File: src/rtl/simplepiano_pkg.sv
// ---------------------------------------------------------------------------
// simplepiano_pkg
// Shared constants and helpers for the piano key front end.
//   NUM_KEYS        : keys in one octave (bit 11 = C / note 0 ... bit 0 = B / note 11)
//   NOTE_W / OCT_W  : widths of the note index and octave fields
//   SAMPLE_DIV_DEF  : default clocks per debounce sample tick
//   STABLE_N_DEF    : default consecutive equal samples for a debounced change
//   CNT_W           : tick counter width (covers SAMPLE_DIV up to 65535)
// ---------------------------------------------------------------------------
package simplepiano_pkg;

   localparam int NUM_KEYS       = 12;
   localparam int NOTE_W         = 4;
   localparam int OCT_W          = 3;
   localparam int SAMPLE_DIV_DEF = 1000;
   localparam int STABLE_N_DEF   = 4;
   localparam int CNT_W          = 16;

   typedef logic [NUM_KEYS-1:0] keyvec_t;

   // What the note selector does in a given cycle.
   typedef enum logic [1:0] {
      NA_NONE = 2'd0,
      NA_ON   = 2'd1,
      NA_OFF  = 2'd2
   } note_action_e;

   // Lowest note index present in v. Note 0 lives in the MSB, so the scan
   // starts at the top bit. Returns 0 for an empty vector (callers guard).
   function automatic logic [NOTE_W-1:0] lowest_note(input keyvec_t v);
      logic [NOTE_W-1:0] r;
      logic              found;
      r     = '0;
      found = 1'b0;
      for (int i = NUM_KEYS - 1; i >= 0; i--) begin
         if (v[i] && !found) begin
            r     = NOTE_W'(NUM_KEYS - 1 - i);
            found = 1'b1;
         end
      end
      return r;
   endfunction

endpackage

File: src/rtl/key_debounce_bit.sv
// ---------------------------------------------------------------------------
// key_debounce_bit
// One key contact: 2-flop synchronizer, STABLE_N-deep sample history and the
// debounced output bit.
//   clk      : clock, rising edge
//   rst      : synchronous active-high reset
//   key_raw  : asynchronous contact input
//   sample   : one-cycle strobe, shift the synchronized key into the history
//   update   : one-cycle strobe (cycle after sample), re-evaluate key_db
//   key_db   : debounced key level
// ---------------------------------------------------------------------------
module key_debounce_bit
   import simplepiano_pkg::*;
#(
   parameter int STABLE_N = STABLE_N_DEF
) (
   input  logic clk,
   input  logic rst,
   input  logic key_raw,
   input  logic sample,
   input  logic update,
   output logic key_db
);

   logic                sync1_q;
   logic                sync2_q;
   logic [STABLE_N-1:0] hist_q, hist_d;
   logic                db_q, db_d;

   always_comb begin
      hist_d = hist_q;
      db_d   = db_q;
      if (sample) begin
         hist_d = {hist_q[STABLE_N-2:0], sync2_q};
      end
      // Mixed history means the contact is still bouncing: keep the old level.
      if (update) begin
         if (&hist_q) begin
            db_d = 1'b1;
         end else if (~|hist_q) begin
            db_d = 1'b0;
         end
      end
   end

   always_ff @(posedge clk) begin
      if (rst) begin
         sync1_q <= 1'b0;
         sync2_q <= 1'b0;
         hist_q  <= '0;
         db_q    <= 1'b0;
      end else begin
         sync1_q <= key_raw;
         sync2_q <= sync1_q;
         hist_q  <= hist_d;
         db_q    <= db_d;
      end
   end

   assign key_db = db_q;

endmodule

File: src/rtl/piano_key_frontend.sv
// ---------------------------------------------------------------------------
// piano_key_frontend
// Debounces 12 piano key contacts and turns them into a monophonic note stream
// with last-pressed priority.
//   clk        : clock, rising edge
//   rst        : synchronous active-high reset
//   keys_raw   : asynchronous key contacts, bit 11 = C (note 0) .. bit 0 = B (note 11)
//   octave_raw : asynchronous octave select
//   keys_db    : debounced key vector
//   note_valid : a note is currently selected
//   note_idx   : selected note 0..11 (holds after the note ends)
//   note_oct   : octave captured when note_on fired
//   note_on    : one-cycle pulse when note_idx is (re)selected
//   note_off   : one-cycle pulse when note_valid falls
// ---------------------------------------------------------------------------
module piano_key_frontend
   import simplepiano_pkg::*;
#(
   parameter int SAMPLE_DIV = SAMPLE_DIV_DEF,
   parameter int STABLE_N   = STABLE_N_DEF
) (
   input  logic                clk,
   input  logic                rst,
   input  logic [NUM_KEYS-1:0] keys_raw,
   input  logic [OCT_W-1:0]    octave_raw,
   output logic [NUM_KEYS-1:0] keys_db,
   output logic                note_valid,
   output logic [NOTE_W-1:0]   note_idx,
   output logic [OCT_W-1:0]    note_oct,
   output logic                note_on,
   output logic                note_off
);

   localparam logic [CNT_W-1:0]  CNT_LAST = CNT_W'(SAMPLE_DIV - 1);
   localparam logic [NOTE_W-1:0] KEY_LAST = NOTE_W'(NUM_KEYS - 1);

   logic [OCT_W-1:0]  oct_sync1_q, oct_sync2_q;
   logic [CNT_W-1:0]  cnt_q, cnt_d;
   logic              tick;
   logic              tick_q;
   keyvec_t           db_w;
   keyvec_t           db_prev_q;
   keyvec_t           rise, fall;
   logic [NOTE_W-1:0] sel_pos;
   note_action_e      action;
   logic              valid_q, valid_d;
   logic [NOTE_W-1:0] idx_q, idx_d;
   logic [OCT_W-1:0]  oct_q, oct_d;
   logic              on_q, on_d;
   logic              off_q, off_d;

   // ---- sample tick: counter wraps at SAMPLE_DIV-1, tick_q marks the update cycle
   assign tick  = (cnt_q == CNT_LAST);
   assign cnt_d = tick ? '0 : cnt_q + 1'b1;

   always_ff @(posedge clk) begin
      if (rst) begin
         cnt_q       <= '0;
         tick_q      <= 1'b0;
         oct_sync1_q <= '0;
         oct_sync2_q <= '0;
      end else begin
         cnt_q       <= cnt_d;
         tick_q      <= tick;
         oct_sync1_q <= octave_raw;
         oct_sync2_q <= oct_sync1_q;
      end
   end

   // ---- per-key synchronizer / history / debounced bit
   for (genvar k = 0; k < NUM_KEYS; k++) begin : g_key
      key_debounce_bit #(
         .STABLE_N (STABLE_N)
      ) u_key (
         .clk     (clk),
         .rst     (rst),
         .key_raw (keys_raw[k]),
         .sample  (tick),
         .update  (tick_q),
         .key_db  (db_w[k])
      );
   end

   // ---- edge detect and note selection
   always_comb begin
      rise    = db_w & ~db_prev_q;
      fall    = ~db_w & db_prev_q;
      // Bit position of the selected note (note 0 sits in the MSB).
      sel_pos = KEY_LAST - idx_q;
      action  = NA_NONE;
      idx_d   = idx_q;
      valid_d = valid_q;
      oct_d   = oct_q;

      // A fresh press always wins, even if the selected key drops in the same cycle.
      if (|rise) begin
         action = NA_ON;
         idx_d  = lowest_note(rise);
      end else if (valid_q && fall[sel_pos]) begin
         if (|db_w) begin
            action = NA_ON;
            idx_d  = lowest_note(db_w);
         end else begin
            action = NA_OFF;
         end
      end

      on_d  = (action == NA_ON);
      off_d = (action == NA_OFF);
      if (action == NA_ON) begin
         valid_d = 1'b1;
         oct_d   = oct_sync2_q;
      end else if (action == NA_OFF) begin
         valid_d = 1'b0;
      end
   end

   // Reset clears the note state directly, so no note_off is produced.
   always_ff @(posedge clk) begin
      if (rst) begin
         db_prev_q <= '0;
         valid_q   <= 1'b0;
         idx_q     <= '0;
         oct_q     <= '0;
         on_q      <= 1'b0;
         off_q     <= 1'b0;
      end else begin
         db_prev_q <= db_w;
         valid_q   <= valid_d;
         idx_q     <= idx_d;
         oct_q     <= oct_d;
         on_q      <= on_d;
         off_q     <= off_d;
      end
   end

   assign keys_db    = db_w;
   assign note_valid = valid_q;
   assign note_idx   = idx_q;
   assign note_oct   = oct_q;
   assign note_on    = on_q;
   assign note_off   = off_q;

endmodule
File: config.mk
export PLATFORM = ihp-sg13g2
export DESIGN_NAME = piano_key_frontend
export DESIGN_NICKNAME = d
export VERILOG_FILES = /design/src/rtl/simplepiano_pkg.sv /design/src/rtl/key_debounce_bit.sv /design/src/rtl/piano_key_frontend.sv
export SDC_FILE = /design/constraint.sdc
export NUM_CORES = 1
export LEC_CHECK = 0
export BUFFER_PORTS_ARGS = -buffer_cell sg13g2_buf_2
export CELL_PAD_IN_SITES_DETAIL_PLACEMENT = 0
export CELL_PAD_IN_SITES_GLOBAL_PLACEMENT = 2
export CORE_UTILIZATION = 41
export DETAILED_ROUTE_END_ITERATION = 8
export PLACE_DENSITY = 0.86
export SYNTH_ARGS = -nofsm -noshare
export SYNTH_HDL_FRONTEND = slang
export SYNTH_SLANG_ARGS = --single-unit
File: constraint.sdc
create_clock -name clk -period 1.6 [get_ports clk]
set_input_delay 0.16 -clock clk [delete_from_list [all_inputs] [get_ports clk]]
set_output_delay 0.16 -clock clk [all_outputs]
set_load 0.02 [all_outputs]
# Word-level counts from Yosys, hierarchy flattened
# Index checks and enable logic that the tools add are counted.
classes:
  add_sub_neg: 2
  n_mul: 0
  n_div: 0
  n_lt_le_gt_ge: 1
  n_eq_ne: 15
  n_shift: 0
  n_mux: 122
  bitwise: 4
  reduce_logical: 88
op_table:
  columns: ["op", "count"]
  rows:
  - ["$mux W1", 95]
  - ["$mux W4", 23]
  - ["$reduce_and A4 Y1", 12]
  - ["$reduce_or A4 Y1", 12]
  - ["$reduce_and A2 Y1", 13]
  - ["$and A12 B12 Y12", 2]
  - ["$ne A2 B1 Y1 const B", 12]
  - ["$not A12 Y12", 2]
  - ["$reduce_or A12 Y1", 2]
  - ["$logic_and A1 B1 Y1", 23]
  - ["$logic_not A1 Y1", 22]
  - ["$add A16 B1 Y16 const B", 1]
  - ["$eq A16 B10 Y1 const B", 1]
  - ["$mux W2", 3]
  - ["$reduce_bool A2 Y1", 3]
  - ["$lt A4 B5 Y1 const B", 1]
  - ["$bmux W1 S4", 1]
  - ["$sub A4 B4 Y4 const A", 1]
  - ["$eq A2 B1 Y1 const B", 1]
  - ["$eq A2 B2 Y1 const B", 1]
  - ["$reduce_or A2 Y1", 1]
totals:
  register_bits: 129
  latchBits: 0
  mem_bits_rw: 0
  romBits: 0
  in_bits: 17
  out_inout_bits: 22
  word_cells: 290
  mem_count: 0

# Logic depth before layout (Yosys ltp)
logic_depth:
  ltp_word: 73
  ltp_mapped: 9

# Modules after synthesis
# A second synthesis with hierarchy kept.
hier_totals:
  cells_unflattened: 565
  hier_area_um2: 10449.1
modules_own_cells:
  columns: ["module", "n_inst", "cells_each", "area_each_um2", "seq_area_each_um2"]
  rows:
  - ["key_debounce_bit", 12, 28, 529.8, 342.9]
  - ["piano_key_frontend", 1, 229, 4091.4, 2204.5]

# Worst setup path after synthesis
# OpenSTA, ideal clock, no wires.
synth_path:
  path_type: "register to register"
  from: "register cnt_q[6]"
  to: "register cnt_q[15]"
  arrival_ps: 1070
  t_required_ps: 1480
  slack_ps: 411
  stages_incl_launch_ff: 7
  period_less_slack_ps: 1189
  cell_sequence: "dfrbpq_1 -> nand4_1 -> nor3_2 -> and4_2 -> nand3_1 -> xor2_1 -> nor2_2"
synth_via:
  elab_chain_cells: 2
synth_lines:
  columns: ["element", "line_no", "text"]
  rows:
  - ["from (decl)", "piano_key_frontend.sv:38", "logic [CNT_W-1:0] cnt_q, cnt_d;"]
  - ["from (signal assigned)", "piano_key_frontend.sv:63", "cnt_q <= cnt_d;"]
  - ["parallel branches: the longest is 2 deep, another holds $add A16 B1 Y16", null, null]
# Several ways; the timed one is not identified.
# A chain may end at the register's enable or synchronous reset.

# Final worst setup path
layout_path:
  from: "register cnt_q[13]"
  to: "register g_key[10].u_key.hist_q[2]"
layout_via:
  elab_chain_cells: 1
layout_lines:
  columns: ["element", "line_no", "text"]
  rows:
  - ["$eq A16 B10 Y1", "piano_key_frontend.sv:53", "assign tick = (cnt_q == CNT_LAST);"]
  - ["to (signal assigned)", "key_debounce_bit.sv:55", "hist_q <= hist_d;"]
  - ["to (decl)", "key_debounce_bit.sv:27", "logic [STABLE_N-1:0] hist_q, hist_d;"]
# Every way passes these cells.

==> run_results.csv <==
group,metric,value,unit
floorplan,dieArea,38900,sq um
setup_path,crit_arrival,1.63,ns
grt,grt.overflow.total,0,
setup_path,rr_endpoint,"g_key[10].u_key.hist_q[2]$_SDFFE_PP0P_",
routing,first_pass_iters,4,
grt,antenna_found_initial,0,
setup_path,crit_path_end_kind,"flip-flop",
clocking,htreeDepth,5,
routing,metal2Wirelength,9.62,mm
synthesis,avgSynthCellArea,17.7,sq um
grt,grt_start_max_net_pins,17,
setup_path,cp-start-kind,"flip-flop",
timing,achievable-frequency,720,MHz
routing,metal4_wirelength,129,um
synthesis,yosys.cell_count.top_type,"dfrbpq_1",
routing,wl_per_cell,20.0,um
power_and_ir_drop,power.density,635,nW/um^2
timing,skew,0.00950,ns
timing,layout_worst_path_cycle_share,0.867,
synthesis,seq_area_frac_synth,0.585,
power_and_ir_drop,power.share.sequential,0.510,
grt,use_metal3,0.0939,
synthesis,synth_ff_type,"dfrbpq_1",
clocking,cts_tree,"built",
layout,fin_cells,836,
clocking,cts-root-buf,"buf_8",
power_and_ir_drop,clock_power_share,0.475,
place,port-buffer-count,38,
grt,metal2_usage,0.154,
layout,drive_above_1_share,0.115,
worst_hold_path,holdPathStages,1,
setup_path,ff2ff_setup_slack,0.21,ns
timing,drv_slew,0,
setup_path,crit_fanout,8,
place,dpl.hpwl,12.4,mm
grt,grt_usage,0.0604,
synthesis,synth.largest_area_cell,"dfrbpq_1",
timing,timing.hold.ws,0.251,ns
power_and_ir_drop,intPower,7.43,mW
timing,rsz0062_at_grt,"no",
floorplan,core_area,25700,sq um
grt,use_metal4,0.000570,
routing,avgViaCountPerCell,5.24,
clocking,cts_buffer_depth,3,
timing,final.setup.tns,0,ns
power_and_ir_drop,pwr-share-comb,0.015,
grt,busiest_layer,"Metal2",
worst_hold_path,hp-class,"flip-flop to flip-flop",
routing,initialDrtViolationCount,163,
power_and_ir_drop,power.leakage,830,nW
routing,wirelength,16.7,mm
timing,fin_crit,1.39,ns
setup_path,critPathKind,"flip-flop to flip-flop",
routing,drc_errors,0,
routing,ant_nets,0,
run,drv_cap,0,
setup_path,worstPathRequired,1.84,ns
timing,setup_violations,0,
clocking,numCtsBuffers,49,
timing,fanout_violations,1,
grt,grt_first_pass_wirelength,27.6,mm
layout,fillers,1436,
synthesis,yosysUniqueCellTypes,32,
grt,grt_pass1_vias,4499,
timing,slew_headroom,0.869,
layout,syn2layout_area_growth,26.4,%
floorplan,die_w,197,um
synthesis,synthTopCellsByCount,"dfrbpq_1 (129), nand2_1 (110), a21oi_1 (59)",
place,post-place-cells,770,
power_and_ir_drop,p_switching,1.24,mW
synthesis,ys_ff_latch,129,
floorplan,num_rows,42,
status,violations,"max-fanout violations",
floorplan,initial_core_util,0.421,
place,gp_congestion,0.467,
timing,worst_pin_slew,0.327,ns
routing,vias,4377,
clocking,path_clk_slew,0.02,ns
setup_path,endpoint,"g_key[10].u_key.hist_q[2]$_SDFFE_PP0P_",
setup_path,rr_worst_depth,7,
setup_path,startpoint,"cnt_q[13]$_SDFF_PP0_",
status,outcome,"complete, but fails checks",
synthesis,synthesis.instances,612,
clocking,clkSinkCount,129,
floorplan,nWellTaps,0,
layout,nets,854,
synthesis,netlist_top_cells_area,"dfrbpq_1 (58%), nand2_1 (7.4%), a21oi_1 (5.0%)",
setup_path,rr_startpoint,"cnt_q[13]$_SDFF_PP0_",
floorplan,die_y,197,um
clocking,cts_resized,0,
power_and_ir_drop,sw_frac_of_total,0.143,
floorplan,io_pins,39,
clocking,clock_latency,0.37,ns
layout,diodes,0,
clocking,cts_setup_buffers,0,
power_and_ir_drop,ir_worst_vdd,16300,uV
synthesis,mappedNetlistArea,10800,sq um
routing,wl_metal3,6.99,mm
synthesis,synth_top_area_share,0.585,
timing,hold_viol_final,0,
synthesis,ys_warn_count,1,
==> power groups by stage <==
stage / Clock [mW] / Sequential (mW) / Combinational [mW]
after detailed placement: 0 / 4.45 / 0.105
after floorplan: 0 / 4.45 / 0.0770
after global routing: 4.36 / 4.42 / 0.152
after CTS: 4.19 / 4.42 / 0.129
after global placement: 0 / 4.45 / 0.105
final: 4.11 / 4.42 / 0.132
==> cell families after synthesis <==
logic type             share of synthesized area
AO/OA/AOI/OAI                             0.0790
XOR/XNOR                                  0.0201
buffers and inverters                     0.0562
flip-flops                                 0.585
multiplexers                             0.00705
other                                   0.000672
AND/OR/NAND/NOR                            0.252
==> per-layer routing <==
metal	part of all wire	vias to the layer above
Metal1	-	2481
Metal2	0.57	1870
Metal3	0.42	26
Metal4	0.0077	0
Metal5	0	-
==> per-stage QoR <==
| step | instance area, sq um | util | power (mW) | setup slack (ns) |
|---|---|---|---|---|
| final | 13700 | 0.532 | 8.67 | 0.212 |
| after global placement | 11900 | 0.463 | 4.56 | 0.196 |
| after detailed placement | 11900 | 0.463 | 4.56 | 0.174 |
| after CTS | 13700 | 0.532 | 8.73 | 0.164 |
| after floorplan | 11700 | - | 4.53 | 0.411 |
| after global routing | 13700 | 0.532 | 8.93 | 0.0165 |
==> worst max-delay path, stage by stage (launching register included) <==
cell and delay, ns:
dfrbpq_1 0.19, nor4_1 0.18, nand2_1 0.15, nor4_2 0.17, buf_1 0.18, buf_1 0.20
nand2_1 0.09, a21oi_1 0.09
==> what timing repair did <==
| item | CTS | global route |
|---|---|---|
| endpoints found under the setup margin | 0 | 0 |
| endpoints found under the hold margin | 18 | 0 |
| hold buffers | 16 | 0 |
==> how the worst min path moves through the flow <==
stage / end / slack [ns] / start
after floorplan: g_key[0].u_key.sync2_q$_SDFF_PP0_ / 0.25 / g_key[0].u_key.sync1_q$_SDFF_PP0_
after global placement: g_key[1].u_key.sync2_q$_SDFF_PP0_ / 0.25 / g_key[1].u_key.sync1_q$_SDFF_PP0_
after detailed placement: oct_sync2_q[1]$_SDFF_PP0_ / 0.25 / oct_sync1_q[1]$_SDFF_PP0_
after CTS: g_key[3].u_key.sync2_q$_SDFF_PP0_ / 0.24 / g_key[3].u_key.sync1_q$_SDFF_PP0_
after global routing: g_key[11].u_key.sync2_q$_SDFF_PP0_ / 0.25 / g_key[11].u_key.sync1_q$_SDFF_PP0_
final: g_key[3].u_key.sync2_q$_SDFF_PP0_ / 0.25 / g_key[3].u_key.sync1_q$_SDFF_PP0_
==> state kept, by name, summed over array words and instances, names as in the netlist <==
signal	cells
cnt_q	16
db_prev_q	12
g_key.u_key.hist_q	48
g_key.u_key.key_db	12
g_key.u_key.sync1_q	12
g_key.u_key.sync2_q	12
note_idx	4
note_oct	3
note_off	1
note_on	1
note_valid	1
oct_sync1_q	3
oct_sync2_q	3
tick_q	1
==> area by class of cell <==
type	instances	area, sq um	share of cell area
sequential	129	6320	0.463
tie	129	936	0.0685
clock inverter	1	5.44	0.000398
inverter	10	54.4	0.00398
multi-input combinational	415	3870	0.283
timing repair buffer	103	969	0.0709
clock buffer	49	1500	0.110
==> placed cells by master, fill, tap and decap left out, drive strengths merged <==
cell and instances:
buf 136, dfrbpq 129, tiehi 129, nand2 110
a21oi 59, nor2b 55, nor2 40, nand2b 27
nand4 17, dlygate4sd3 16, nand3 15, o21ai 14
or4 12, inv 11, a22oi 11, xor2 10
nor4 10, nor3 6, xnor2 5, a221oi 5
and4 5, and3 4, and2 4, nand3b 3
mux4 2, or2 1
Power figures use the tool's default switching activity.
